===== src/rtl/mips_pkg.sv =====
// ---------------------------------------------------------------------------
// mips_pkg
// Shared constants for the EX-stage forwarding / load-use hazard logic.
//   REG_AW    : register-address width
//   FWD_W     : forwarding-select width
//   FWD_*     : operand-select encodings (register file, WB, MEM)
//   REG_ZERO  : hard-wired zero register, never a valid destination
// ---------------------------------------------------------------------------
package mips_pkg;

  localparam int REG_AW = 5;
  localparam int FWD_W  = 2;

  localparam logic [FWD_W-1:0]  FWD_NONE = 2'b00;
  localparam logic [FWD_W-1:0]  FWD_WB   = 2'b01;
  localparam logic [FWD_W-1:0]  FWD_MEM  = 2'b10;

  localparam logic [REG_AW-1:0] REG_ZERO = 5'd0;

endpackage


===== src/rtl/fwd_hazard_unit_dest_tag_reg.sv =====
// ---------------------------------------------------------------------------
// dest_tag_reg
// One pipeline stage of destination-tag state {valid, wreg, memread}.
// Used once for EX->MEM and once for MEM->WB.
// Ports:
//   clk, rst          : clock, asynchronous active-high reset
//   i_valid/i_wreg/i_memread : tag entering the stage
//   o_valid/o_wreg/o_memread : registered tag
// ---------------------------------------------------------------------------
module dest_tag_reg
  import mips_pkg::*;
#(
  parameter int TAG_AW = REG_AW
) (
  input  logic              clk,
  input  logic              rst,
  input  logic              i_valid,
  input  logic [TAG_AW-1:0] i_wreg,
  input  logic              i_memread,
  output logic              o_valid,
  output logic [TAG_AW-1:0] o_wreg,
  output logic              o_memread
);

  logic              r_valid;
  logic [TAG_AW-1:0] r_wreg;
  logic              r_memread;

  always_ff @(posedge clk or posedge rst) begin
    if (rst) begin
      r_valid   <= 1'b0;
      r_wreg    <= '0;
      r_memread <= 1'b0;
    end else begin
      r_valid   <= i_valid;
      r_wreg    <= i_wreg;
      r_memread <= i_memread;
    end
  end

  assign o_valid   = r_valid;
  assign o_wreg    = r_wreg;
  assign o_memread = r_memread;

endmodule


===== src/rtl/fwd_hazard_unit.sv =====
// ---------------------------------------------------------------------------
// fwd_hazard_unit
// Tracks destination tags of the instructions in MEM and WB, produces the
// EX operand forwarding selects and the ID-stage load-use stall request.
// Ports:
//   clk, reset                 : clock, asynchronous active-high reset
//   ex_wreg/ex_regwrite/ex_memread : destination and controls of EX instr
//   ex_rs, ex_rt               : EX operand source registers
//   id_rs, id_rt, id_uses_rt, id_valid : ID instruction source info
//   flush                      : EX instruction is squashed
//   fwd_a, fwd_b               : 00 regfile, 01 WB, 10 MEM
//   stall                      : load-use hazard, hold PC and IF/ID
//   mem_wreg, wb_wreg, wb_regwrite : registered tag state
//   stall_cnt (HAZ_STATS_EN)   : saturating count of stall cycles
// Build option: define HAZ_STATS_EN to add the stall_cnt counter/port.
// ---------------------------------------------------------------------------
module fwd_hazard_unit
  import mips_pkg::*;
#(
  parameter int REG_AW = mips_pkg::REG_AW,
  parameter int FWD_W  = mips_pkg::FWD_W
) (
  input  logic              clk,
  input  logic              reset,
  input  logic [REG_AW-1:0] ex_wreg,
  input  logic              ex_regwrite,
  input  logic              ex_memread,
  input  logic [REG_AW-1:0] ex_rs,
  input  logic [REG_AW-1:0] ex_rt,
  input  logic [REG_AW-1:0] id_rs,
  input  logic [REG_AW-1:0] id_rt,
  input  logic              id_uses_rt,
  input  logic              id_valid,
  input  logic              flush,
  output logic [FWD_W-1:0]  fwd_a,
  output logic [FWD_W-1:0]  fwd_b,
  output logic              stall,
`ifdef HAZ_STATS_EN
  output logic [15:0]       stall_cnt,
`endif
  output logic [REG_AW-1:0] mem_wreg,
  output logic [REG_AW-1:0] wb_wreg,
  output logic              wb_regwrite
);

  logic w_ex_live;
  logic w_mem_valid;
  logic w_mem_memread;
  logic w_wb_valid;
  // The WB stage shares the tag-register shape; nothing downstream needs it.
  logic w_wb_memread_unused;

  // Writes to $0 and squashed instructions enter MEM as bubbles.
  assign w_ex_live = ex_regwrite & (ex_wreg != REG_ZERO) & ~flush;

  // ---- EX -> MEM tag stage ----
  dest_tag_reg #(.TAG_AW(REG_AW)) u_mem_tag (
    .clk       (clk),
    .rst       (reset),
    .i_valid   (w_ex_live),
    .i_wreg    (ex_wreg),
    .i_memread (ex_memread & w_ex_live),
    .o_valid   (w_mem_valid),
    .o_wreg    (mem_wreg),
    .o_memread (w_mem_memread)
  );

  // ---- MEM -> WB tag stage ----
  dest_tag_reg #(.TAG_AW(REG_AW)) u_wb_tag (
    .clk       (clk),
    .rst       (reset),
    .i_valid   (w_mem_valid),
    .i_wreg    (mem_wreg),
    .i_memread (w_mem_memread),
    .o_valid   (w_wb_valid),
    .o_wreg    (wb_wreg),
    .o_memread (w_wb_memread_unused)
  );

  assign wb_regwrite = w_wb_valid;

  // Youngest producer wins; a load still in MEM has no data yet, so it is
  // skipped and the WB stage is consulted instead.
  function automatic logic [FWD_W-1:0] fwd_sel(
    input logic [REG_AW-1:0] src,
    input logic              m_valid,
    input logic              m_memread,
    input logic [REG_AW-1:0] m_wreg,
    input logic              b_valid,
    input logic [REG_AW-1:0] b_wreg
  );
    if (m_valid && !m_memread && (m_wreg == src)) return FWD_MEM;
    else if (b_valid && (b_wreg == src))          return FWD_WB;
    else                                          return FWD_NONE;
  endfunction

  assign fwd_a = fwd_sel(ex_rs, w_mem_valid, w_mem_memread, mem_wreg,
                         w_wb_valid, wb_wreg);
  assign fwd_b = fwd_sel(ex_rt, w_mem_valid, w_mem_memread, mem_wreg,
                         w_wb_valid, wb_wreg);

  // Load in EX feeding the ID instruction; flush kills the load, and reset
  // holds the request low.
  assign stall = ~reset & id_valid & ex_regwrite & ex_memread &
                 (ex_wreg != REG_ZERO) & ~flush &
                 ((ex_wreg == id_rs) | (id_uses_rt & (ex_wreg == id_rt)));

`ifdef HAZ_STATS_EN
  logic [15:0] r_stall_cnt;

  always_ff @(posedge clk or posedge reset) begin
    if (reset) begin
      r_stall_cnt <= 16'h0000;
    end else if (stall && (r_stall_cnt != 16'hFFFF)) begin
      r_stall_cnt <= r_stall_cnt + 16'h0001;
    end
  end

  assign stall_cnt = r_stall_cnt;
`endif

endmodule


===== config.mk =====
export PLATFORM = ihp-sg13g2
export DESIGN_NAME = fwd_hazard_unit
export DESIGN_NICKNAME = d
export VERILOG_FILES = /design/src/rtl/mips_pkg.sv /design/src/rtl/fwd_hazard_unit_dest_tag_reg.sv /design/src/rtl/fwd_hazard_unit.sv
export SDC_FILE = /design/constraint.sdc
export NUM_CORES = 1
export LEC_CHECK = 0
export BUFFER_PORTS_ARGS = -buffer_cell sg13g2_buf_4
export CORE_AREA = 20 20 83 86
export CTS_BUF_LIST = sg13g2_buf_16
export CTS_CLUSTER_DIAMETER = 80
export DETAILED_ROUTE_END_ITERATION = 6
export DIE_AREA = 0 0 103 106
export PLACE_DENSITY = 0.65
export SYNTH_ARGS = -nofsm -noshare
export SYNTH_HDL_FRONTEND = slang
export SYNTH_SLANG_ARGS = --single-unit

===== constraint.sdc =====
create_clock -name clk -period 0.88 [get_ports clk]
set_clock_uncertainty 0.2 [all_clocks]
set_input_delay 0.088 -clock clk [delete_from_list [all_inputs] [get_ports clk]]
set_output_delay 0.088 -clock clk [all_outputs]
set_load 0.03 [all_outputs]

## Word-level counts from Yosys, hierarchy flattened

Cells that the tools add are included.

- Equal/unequal tests: 6
- Reductions and logical operators: 7
- Muxes and demuxes: 4
- Bitwise logic cells: 13

Operators with widths:

| cell | number |
|---|---|
| $eq A5 B5 Y1 | 6 |
| $and A1 B1 Y1 | 10 |
| $logic_and A1 B1 Y1 | 5 |
| $reduce_bool A5 Y1 | 1 |
| $mux W2 | 2 |
| $mux W1 | 2 |
| $not A1 Y1 | 2 |
| $logic_not A1 Y1 | 1 |
| $or A1 B1 Y1 | 1 |

- Output and inout port bits: 16
- Logic and storage cells: 35
- Register bits after elaboration: 13
- Input bits: 32

## Longest topological paths before layout

Gate-level depths: netlist of run 1.

- Word-level depth: 7
- Depth in mapped cells: 4

## Modules after synthesis

Synthesis of run 1 repeated with hierarchy kept, for this count alone.

- Cells, all modules: 69
- Area, all modules: 1,371.7 µm²

By module, submodules not included:

| module | sequential area each (µm²) | cells each | area each (µm²) | instances |
|---|---|---|---|---|
| dest_tag_reg | 342.9 | 8 | 350.2 | 2 |
| fwd_hazard_unit | 0.0 | 53 | 671.3 | 1 |

## Worst setup path after synthesis of run 1

Ideal clock, no wire load.

- Path kind: register -> output
- Start point: register u_mem_tag.r_wreg[2] (netlist: u_mem_tag.o_wreg[2])
- End point: output port fwd_b[0]
- Cell stages (with the launch flop): 5
- Required time: 0.592 ns
- Data arrival time: 0.982 ns
- Buffers on the path: 0
- Setup slack: -0.390 ns
- Cells stage by stage: dfrbpq_1 xnor2_1 nand4_1 nor3_2 nor2_1

- Word-level cells in the longest chain between the ends: 3

Ends and longest elaborated chain:

| element | line | text |
|---|---|---|
| start, declared | fwd_hazard_unit_dest_tag_reg.sv:26 | `logic [TAG_AW-1:0] r_wreg;` |
| start signal, assigned | fwd_hazard_unit_dest_tag_reg.sv:36 | `r_wreg <= i_wreg;` |
| $eq A5 B5 Y1 | fwd_hazard_unit.sv:92 | `if (m_valid && !m_memread && (m_wreg == src)) return FWD_MEM;` |
| $logic_and A1 B1 Y1 | fwd_hazard_unit.sv:92 |  |
| $mux W2 | fwd_hazard_unit.sv:92 |  |
| end, declared | fwd_hazard_unit.sv:36 | `output logic [FWD_W-1:0] fwd_b,` |

No other way between the ends.

## Final worst setup path of run 1

- Start point: register u_mem_tag.r_wreg[4] (netlist: u_mem_tag.o_wreg[4])
- End point: output port fwd_b[0]

Same word-level chain as after synthesis.

==> out/results.ini, run 1 <==
[die]
start_util_pct = 34.7
num_tap_cells = 0
core_sq_mm = 0.00377
fp.dieH_um = 106
rows = 16
die_area_sq_mm = 0.0109
io_pins = 48
die_x_um = 103

[sta]
slew_headroom_pct = 93.8
fin_crit_sh_pct = 133
drv_fanout = 0
setup_violations = 5
max_freq_ghz = 0.856
setup-tns-final_ns = -1.25
finalHoldViolCount = 0
rsz0062_at_grt = true
worst_slack_ns = -0.288
worst_pin_slew_ns = 0.156
finalMaxSlewViolations = 0
fin_crit_ns = 1.17

[setup_path]
crit_end = fwd_b[0]
path_cells = xnor2_1, nand4_1, nor3_2, nor2_2, buf_8
startpoint_type = flip-flop
worstPathRequired_ns = 0.59
reg2reg_to = u_wb_tag.o_wreg[1]$_DFF_PP0_
cp_num_buf_inv = 1
ff2ff_path_depth = 1
critPathArrivalTime_ns = 0.88
cpLargestDelayFamily = simple AND/OR/NAND/NOR gates
r2r-start = u_mem_tag.o_wreg[1]$_DFF_PP0_
cp.depth = 5
slowest_stage = dfrbpq_2
startpoint = u_mem_tag.o_wreg[4]$_DFF_PP0_
criticalPathCategory = flip-flop to output port
critPathMaxStageDelay_ns = 0.20
cp-end-kind = output port
worstPathMaxFanout = 3
r2r_setup_slack_ns = 0.26

[detailed_routing]
drc = 0
dr.first_iter.drc_count = 46
routed_wl_um = 3570
num_vias = 718
first_pass_iters = 4
viasPerCell = 4.92
ant_nets = 0
routedWlPerCell_um = 24.5

[global_routing]
overflow = 0
first_global_vias = 780
antenna_found_initial = 0
grt_use_total_pct = 4.62
grt_pass1_wl_um = 5340
grt_max_degree = 8

[flow_run]
maxCapViolCount = 0

[place]
placed_cell_area_sq_mm = 0.00220
place.gp.congestion = 0.573
dpl.hpwl_um = 3160
numPortBuffers = 47
dp.cells = 136

[yosys]
ys_ff_latch = 13
syn_area_sq_mm = 0.00131
ys_top_cells_by_area = dfrbpq_1, xor2_1, xnor2_1, nand3_1, nand4_1
synth_cells = 66
yosys_warnings = 1
synth.avg_cell_area_sq_um = 19.8
ys_types = 14
syn-num-nets = 98
synth-seq-area-share_pct = 48.7
synth_top_cell_area_share_pct = 48.7
synth.largest_area_cell = dfrbpq_1

[power]
powerDensity_mw_per_mm2 = 711
power.leakage_uw = 0.104
design_power_total_uw = 1790
ir_drop_mv = 9.15

[worst_hold_path]
hp-class = input port to flip-flop
min_from = ex_regwrite

[cells_and_area]
area_growth_syn_to_layout_pct = 92.8
antenna_cells = 0
fillers = 185
fin_nets = 179
final_cell_area_sq_mm = 0.00252
layout-drive-gt1-share_pct = 47.3
final_cells = 146

[clocking]
h-tree-depth = 1
tritoncts = built
clk_pin_slew_ns = 0.02
clock_sinks = 13
clockBufferDepth = 2
cts_root_buf = buf_16
post-cts-setup-buffers = 0
clock_latency_ns = 0.12
cts_buffers = 3

[outcome]
violations = negative setup slack
status = complete, but fails checks

[worst min-delay path: cells and delay by family]
family / cells / cell delay (ns)
buffers and inverters: 2 / 0.13
AOI/OAI and AO/OA: 1 / 0.04
and+or+nand+nor: 1 / 0.03
[worst min-delay path by stage]
stage / endpoint / slack (ns) / cells after the start
after global placement: u_wb_tag.o_valid$_DFF_PP0_ / -0.005 / 0
final: u_mem_tag.o_valid$_DFF_PP0_ / 0.0005 / 4
after CTS: u_mem_tag.o_valid$_DFF_PP0_ / -0.006 / 4
after floorplan: u_mem_tag.o_wreg[0]$_DFF_PP0_ / -0.08 / 0
after detailed placement: u_wb_tag.o_valid$_DFF_PP0_ / -0.004 / 0
after global routing: u_wb_tag.o_valid$_DFF_PP0_ / 0.003 / 0
[layer usage]
metal / share of wire, % / wire (um) / track usage (%)
Metal2: 48 / 1700 / 11.3
Metal3: 51 / 1830 / 7.70
Metal4: 1.3 / 45 / 0
Metal5: 0 / 0 / 0
[power breakdown]
| group | internal [uW] | switching, uW | total (uW) |
|---|---|---|---|
| combinational | 183 | 124 | 306 |
| sequential | 821 | 13.9 | 835 |
| clock | 499 | 153 | 652 |
| total | 1500 | 291 | 1790 |
[stage by stage]
step,utilization (%),hold WS (ns),setup WS (ns)
after floorplan,-,-0.0799,-0.276
after global placement,58.3,-0.00506,-0.180
after detailed placement,58.3,-0.00420,-0.188
after CTS,65.4,-0.00574,-0.288
after global routing,66.8,0.00348,-0.351
final,66.8,0.000488,-0.288
[cells in the mapped netlist]
cell and instances:
dfrbpq_1 13, nand4_1 3, a21oi_1 2, nand2b_1 2, and2_1 1, nor2_1 2
nand3_1 4, nor3_2 2, xnor2_1 13, nor3_1 1, inv_1 2, nor4_2 1
xor2_1 17, nor4_1 3
[cells by family after synthesis]
family | Yosys count | synth area share (%)
buffers and inverters | 2 | 0.832
and+or+nand+nor | 19 | 15.8
AOI/OAI and AO/OA | 2 | 1.39
xor gates and xnor gates | 30 | 33.3
DFF | 13 | 48.7
[flip-flops by register name, summed over array words and instances, names as in the netlist]
name	flops
u_wb_tag.o_wreg	5
u_mem_tag.o_memread	1
u_mem_tag.o_valid	1
u_mem_tag.o_wreg	5
u_wb_tag.o_valid	1
[placed cells by master, fill, tap and decap left out, types with 2 or more instances in the layout]
| cell | n |
|---|---|
| buf_4 | 43 |
| xnor2_1 | 13 |
| nand4_1 | 3 |
| xor2_1 | 17 |
| buf_8 | 6 |
| dfrbpq_2 | 6 |
| nand2b_1 | 2 |
| nand3_1 | 4 |
| nor3_2 | 3 |
| dfrbpq_1 | 7 |
| nor2_2 | 2 |
| buf_16 | 3 |
| dlygate4sd3_1 | 6 |
| inv_1 | 2 |
| buf_1 | 20 |
| nor4_2 | 3 |
[timing repair]
item,CTS,global route
hold buffers,6,0
cloned,0,0
setup endpoints to repair,5,6
hold endpoints to repair,7,0
resized for setup,4,5
pin swaps,12,3
[layout make-up]
class,instances,area (sq um),share of cell area (%)
timing repair buffer,76,1020,40.4
multi-input combinational,51,702,27.8
sequential,13,648,25.7
clock buffer,3,136,5.40
inverter,2,12.7,0.504
clock inverter,1,5.44,0.216
(Power assumes the default switching activity.)
==> run 2, diff against run 1 <==
--- a/constraint.sdc
+++ b/constraint.sdc
@@ -3,3 +3,3 @@
 set_input_delay 0.088 -clock clk [delete_from_list [all_inputs] [get_ports clk]]
 set_output_delay 0.088 -clock clk [all_outputs]
-set_load 0.03 [all_outputs]
+set_load 0.005 [all_outputs]
==> run 2 against run 1 <==
The run still ends with negative setup slack unresolved. Global-route usage up 0.15 points. Total power down 0.55%. Sequential cell count did not move. Combinational power shrank 6.9%. Hold slack is essentially flat. Die area unchanged. Setup slack gained 0.025 ns. Sequential share of layout area increased by 0.13 points. Largest power group unchanged.
==> out/results.ini, run 2 (synthesis gave the netlist of run 1 again) <==
[die]
start_util_pct = 34.7  ; unchanged
io_pins = 48  ; unchanged
num_tap_cells = 0  ; unchanged
die_x_um = 103  ; unchanged
core_sq_mm = 0.00377  ; unchanged
rows = 16  ; unchanged
fp.dieH_um = 106  ; unchanged
die_area_sq_mm = 0.0109  ; unchanged

[clocking]
tritoncts = built
clk_pin_slew_ns = 0.02  ; about the same
cts_buffers = 3  ; unchanged
clock_latency_ns = 0.12  ; about the same
clockBufferDepth = 2  ; unchanged
cts_root_buf = buf_16
clock_sinks = 13  ; unchanged
h-tree-depth = 1  ; unchanged

[sta]
drv_fanout = 0  ; unchanged
finalHoldViolCount = 0  ; unchanged
finalMaxSlewViolations = 0  ; unchanged
fin_crit_sh_pct = 130  ; -2.8 points
slew_headroom_pct = 92.5  ; -1.3 points
rsz0062_at_grt = true
worst_pin_slew_ns = 0.188  ; +0.0316 ns
worst_slack_ns = -0.263  ; +0.0250 ns
max_freq_ghz = 0.875  ; +2.2%
setup_violations = 5  ; unchanged
fin_crit_ns = 1.14  ; -0.0250 ns

[place]
place.gp.congestion = 0.559  ; -2.4%
dp.cells = 134  ; -1.5%
dpl.hpwl_um = 3080  ; -2.2%
placed_cell_area_sq_mm = 0.00216  ; -1.9%
numPortBuffers = 47  ; unchanged

[global_routing]
grt_use_total_pct = 4.78  ; +0.15 points
grt_pass1_wl_um = 5390  ; +1.1%
first_global_vias = 795  ; +1.9%
antenna_found_initial = 0  ; unchanged
grt_max_degree = 9  ; +1
overflow = 0  ; unchanged

[cells_and_area]
layout-drive-gt1-share_pct = 45.8  ; -1.4 points
final_cell_area_sq_mm = 0.00251  ; -0.50%
area_growth_syn_to_layout_pct = 91.8
fin_nets = 177  ; -1.1%
antenna_cells = 0  ; unchanged
final_cells = 144  ; -1.4%
final_common_cell = buf_4
fillers = 186  ; +0.54%
mostFrequentLayoutCells = buf_4, buf_1, xor2_1

[detailed_routing]
first_pass_iters = 2  ; -2
drc = 0  ; unchanged
viasPerCell = 4.99  ; +1.5%
dr.first_iter.drc_count = 23  ; -50%
routed_wl_um = 3630  ; +1.7%
routedWlPerCell_um = 25.2  ; +3.1%
num_vias = 719  ; +0.14%
ant_nets = 0  ; unchanged

[setup_path]
r2r-start = u_mem_tag.o_wreg[1]$_DFF_PP0_
criticalPathCategory = flip-flop to output port
worstPathMaxFanout = 4  ; +1
r2r_setup_slack_ns = 0.26  ; about the same
reg2reg_to = u_wb_tag.o_wreg[1]$_DFF_PP0_
worstPathRequired_ns = 0.59  ; about the same
startpoint = u_mem_tag.o_wreg[4]$_DFF_PP0_
crit_end = fwd_b[0]
critPathArrivalTime_ns = 0.85  ; -0.03 ns
cp-end-kind = output port
startpoint_type = flip-flop
ff2ff_path_depth = 1  ; unchanged

[power]
sw_frac_of_total_pct = 15.5  ; -0.73 points
combPwrFrac_pct = 16.0  ; -1.1 points
power.leakage_uw = 0.104  ; +0.69%
powerDensity_mw_per_mm2 = 711  ; about the same
p_seq_share_pct = 46.8  ; +0.2 points
power.switching_uw = 276  ; -5.0%
internal_power_uw = 1510  ; +0.32%
clkPwrFrac_pct = 37.2  ; +0.8 points
ir_drop_mv = 6.69  ; -27%

[worst_hold_path]
hp-class = input port to flip-flop

[flow_run]
maxCapViolCount = 0  ; unchanged

[outcome]
violations = negative setup slack
status = complete, but fails checks

## run 2: cell types whose count changed in the layout (fill, tap and decap cells not counted), sizes merged
| cell | delta |
|---|---|
| buf | -2 |
## run 2: power groups by stage
stage                     clock, uW  combinational (uW)  sequential (uW)
final                           664                 285              834
after global routing            690                 307              837
after floorplan                   0                81.4              837
after CTS                       673                 283              833
after detailed placement          0                 249              836
after global placement            0                 246              835
## run 2: per-layer routing
layer	GRT usage [%]	vias up	wire length (um)	share of wire (%)
Metal5	0	-	0	0
Metal4	0	0	18	0.50
Metal2	11.2	325	1640	45
Metal3	8.33	4	1980	54
Metal1	-	390	-	-
## run 2: repair_timing
item                       4_1_cts  5_1_grt
resized for setup                8        4
pin swaps                       15        9
hold buffers                     6        0
hold endpoints to repair         7        0
setup endpoints to repair        5        6
setup buffers                    1        0
## run 2: cell type report
class	count	area [sq um]	share of cell area [%]
clock buffer	3	136	5.42
clock inverter	1	5.44	0.217
inverter	2	10.9	0.434
multi-input combinational	51	695	27.7
sequential	13	648	25.8
timing repair buffer	74	1010	40.4
## run 2: worst min path at each step
stage	startpoint	end	slack (ns)	cells past startpoint
3_3_place_gp	ex_wreg[0]	u_mem_tag.o_wreg[0]$_DFF_PP0_	-0.004	1
5_1_grt	ex_regwrite	u_mem_tag.o_valid$_DFF_PP0_	0.01	4
3_5_place_dp	ex_wreg[0]	u_mem_tag.o_wreg[0]$_DFF_PP0_	-0.006	1
2_1_floorplan	ex_wreg[2]	u_mem_tag.o_wreg[2]$_DFF_PP0_	-0.08	0
4_1_cts	ex_regwrite	u_mem_tag.o_valid$_DFF_PP0_	-0.002	4
6_report	ex_regwrite	u_mem_tag.o_valid$_DFF_PP0_	0.0001	4
## run 2: critical path, cell delays in order, from the launching register on
cell and delay, ns:
dfrbpq_2 0.20, xnor2_1 0.10, nand4_1 0.16, nor3_2 0.13
nor2_1 0.07, buf_4 0.08
## run 2: per-stage QoR
stage,hold slack [ns],utilization [%],total power [uW],TNS (ns),setup slack (ns)
final,0.000115,66.5,1780,-1.08,-0.263
after floorplan,-0.0799,-,919,0,0.00455
after global placement,-0.00427,57.2,1080,-0.652,-0.175
after detailed placement,-0.00649,57.2,1080,-0.678,-0.171
after CTS,-0.00222,66.0,1790,-1.08,-0.268
after global routing,0.0119,66.5,1830,-1.35,-0.318
==> run 3, diff against run 2 <==
BUFFER_PORTS_ARGS = not set   (was -buffer_cell sg13g2_buf_4)
DONT_BUFFER_PORTS = 1   (was not set)
PLACE_DENSITY = 0.5   (was 0.65)
==> run 3 against run 2 <==
The flow finishes with violations (negative hold slack, negative setup slack). Hold slack lost 0.20 ns. Cell count shrank 34%. Non-clock buffer count shrank 49. Critical path depth shrank 1. Sequential cell count is the same. Total power shrank 8.2%. First-iteration DRC count grew 26%. Clock power shrank 0.9%.
==> out/results.ini, run 3 (synthesis gave the netlist of run 1 again) <==
[detailed_routing]
num_vias = 577  ; -20%
viasPerCell = 6.07  ; +22%
dr.first_iter.drc_count = 29  ; +26%
ant_nets = 0  ; unchanged
drc = 0  ; unchanged
routed_wl_um = 3230  ; -11%
routedWlPerCell_um = 34.0  ; +35%
route.metal3.wl_um = 1630  ; -18%
dr_wl_metal4_um = 40  ; +120%
wl_metal2_um = 1560  ; -4.8%
first_pass_iters = 4  ; +2

[power]
power.switching_uw = 239  ; -13%
combPwrFrac_pct = 8.8  ; -7.2 points
ir_drop_mv = 6.44  ; -3.8%
sw_frac_of_total_pct = 14.6  ; -0.88 points
powerDensity_mw_per_mm2 = 947  ; +33%
clkPwrFrac_pct = 40.2  ; +3.0 points
p_seq_share_pct = 51.0  ; +4.2 points
internal_power_uw = 1400  ; -7.2%
power.leakage_uw = 0.139  ; +33%

[clocking]
clock_sinks = 13  ; unchanged
clk_pin_slew_ns = 0.02  ; about the same
h-tree-depth = 1  ; unchanged
clockBufferDepth = 2  ; unchanged
clock_latency_ns = 0.12  ; about the same
tritoncts = built
cts_root_buf = buf_16
cts_buffers = 3  ; unchanged

[sta]
finalMaxSlewViolations = 0  ; unchanged
setup_violations = 4  ; -1
rsz0062_at_grt = true
worst_slack_ns = -0.284  ; -0.0209 ns
setup-tns-final_ns = -0.995  ; +0.0833 ns
worst_pin_slew_ns = 0.215  ; +0.0267 ns
slew_headroom_pct = 91.4  ; -1.1 points
fin_crit_sh_pct = 132  ; +2.4 points
max_freq_ghz = 0.859  ; -1.8%
fin_crit_ns = 1.16  ; +0.0209 ns
drv_fanout = 0  ; unchanged
finalHoldViolCount = 3  ; +3
hold_slack_ns = -0.204  ; -0.204 ns

[setup_path]
cpLargestDelayFamily = simple AND/OR/NAND/NOR gates
startpoint_type = flip-flop
r2r_setup_slack_ns = 0.28  ; +0.02 ns
critPathMaxStageDelay_ns = 0.21  ; about the same
criticalPathCategory = flip-flop to output port
cp_num_buf_inv = 1  ; unchanged
ff2ff_path_depth = 1  ; unchanged
cp.depth = 4  ; -1
critPathArrivalTime_ns = 0.88  ; +0.03 ns
startpoint = u_mem_tag.o_wreg[0]$_DFF_PP0_
crit_end = fwd_b[1]
cp-end-kind = output port
reg2reg_to = u_wb_tag.o_wreg[1]$_DFF_PP0_
worstPathMaxFanout = 4  ; unchanged
worstPathRequired_ns = 0.59  ; about the same
path_cells = xnor2_1, nand4_1, nor3_2, buf_2
slowest_stage = dfrbpq_2
r2r-start = u_mem_tag.o_wreg[1]$_DFF_PP0_

[die]
die_area_sq_mm = 0.0109  ; unchanged
core_sq_mm = 0.00377  ; unchanged
fp.dieH_um = 106  ; unchanged
rows = 16  ; unchanged
io_pins = 48  ; unchanged
start_util_pct = 34.7  ; unchanged
die_x_um = 103  ; unchanged
num_tap_cells = 0  ; unchanged

[cells_and_area]
mostFrequentLayoutCells = xor2_1, buf_1, xnor2_1
fin_nets = 128  ; -28%
fin_util_pct = 45.8  ; -21 points
layout-drive-gt1-share_pct = 22.1  ; -24 points
antenna_cells = 0  ; unchanged
fillers = 224  ; +20%
final_cells = 95  ; -34%
final_common_cell = xor2_1
area_growth_syn_to_layout_pct = 32.2

[global_routing]
grt_use_total_pct = 3.84  ; -0.93 points
antenna_found_initial = 0  ; unchanged
first_global_vias = 581  ; -27%
grt_max_degree = 9  ; unchanged
grt_pass1_wl_um = 4270  ; -21%
overflow = 0  ; unchanged

[outcome]
violations = negative hold slack, negative setup slack
status = complete, but fails checks

[flow_run]
maxCapViolCount = 0  ; unchanged

[place]
dp.cells = 83  ; -38%
place.gp.congestion = 0.569  ; +1.8%
numPortBuffers = 0  ; -100%
dpl.hpwl_um = 2670  ; -13%

[worst_hold_path]
hp-class = input port to flip-flop

run 3: cell count changes in the layout (fill, tap and decap cells not counted), sizes merged:
cell	before	now
buf	71	23
dlygate4sd3	6	5
run 3: what timing repair did:
action | CTS | global route
setup buffers | 1 | 2
hold buffers | 1 | 4
gates resized for setup | 4 | 4
setup endpoints to repair | 4 | 5
endpoints found under the hold margin | 7 | 7
pin swaps | 4 | 6
run 3: power groups by stage:
stage | Combinational (uW) | Sequential [uW] | Clock (uW)
after floorplan | 81.4 | 837 | 0
after global placement | 117 | 837 | 0
after detailed placement | 120 | 838 | 0
after CTS | 127 | 835 | 665
after global routing | 156 | 837 | 690
final | 145 | 835 | 658
run 3: stage by stage:
step	worst slack [ns]	cell area [sq um]	hold WS, ns	total power (uW)
6_report	-0.284	1730	-0.204	1640
5_1_grt	-0.339	1730	-0.213	1680
4_1_cts	-0.278	1630	-0.208	1630
3_5_place_dp	-0.167	1440	-0.0783	958
3_3_place_gp	-0.113	1440	-0.0784	954
2_1_floorplan	0.00455	1310	-0.0799	919
run 3: layout make-up:
type                            count  area, sq um  share of cell area, %
Clock inverter                      1         5.44                  0.315
Clock buffer                        3          136                   7.87
Multi-Input combinational cell     51          695                   40.2
Sequential cell                    13          646                   37.4
Inverter                            2         10.9                  0.630
Timing Repair Buffer               25          236                   13.6
run 3: worst min-delay path by stage:
stage                     from                            end  slack, ns  cells after the start
detailed placement  ex_wreg[2]  u_mem_tag.o_wreg[2]$_DFF_PP0_      -0.08                      0
finish              ex_wreg[3]  u_mem_tag.o_wreg[3]$_DFF_PP0_      -0.20                      0
global placement    ex_wreg[3]  u_mem_tag.o_wreg[3]$_DFF_PP0_      -0.08                      0
floorplan           ex_wreg[2]  u_mem_tag.o_wreg[2]$_DFF_PP0_      -0.08                      0
global route        ex_wreg[3]  u_mem_tag.o_wreg[3]$_DFF_PP0_      -0.21                      0
CTS                 ex_wreg[3]  u_mem_tag.o_wreg[3]$_DFF_PP0_      -0.21                      0
run 3: routing by layer:
layer / track usage [%] / up-vias / share of wire, %
Metal1: - / 292 / -
Metal2: 9.29 / 275 / 48
Metal3: 6.48 / 10 / 50
Metal4: 0 / 0 / 1.2
Metal5: 0 / - / 0
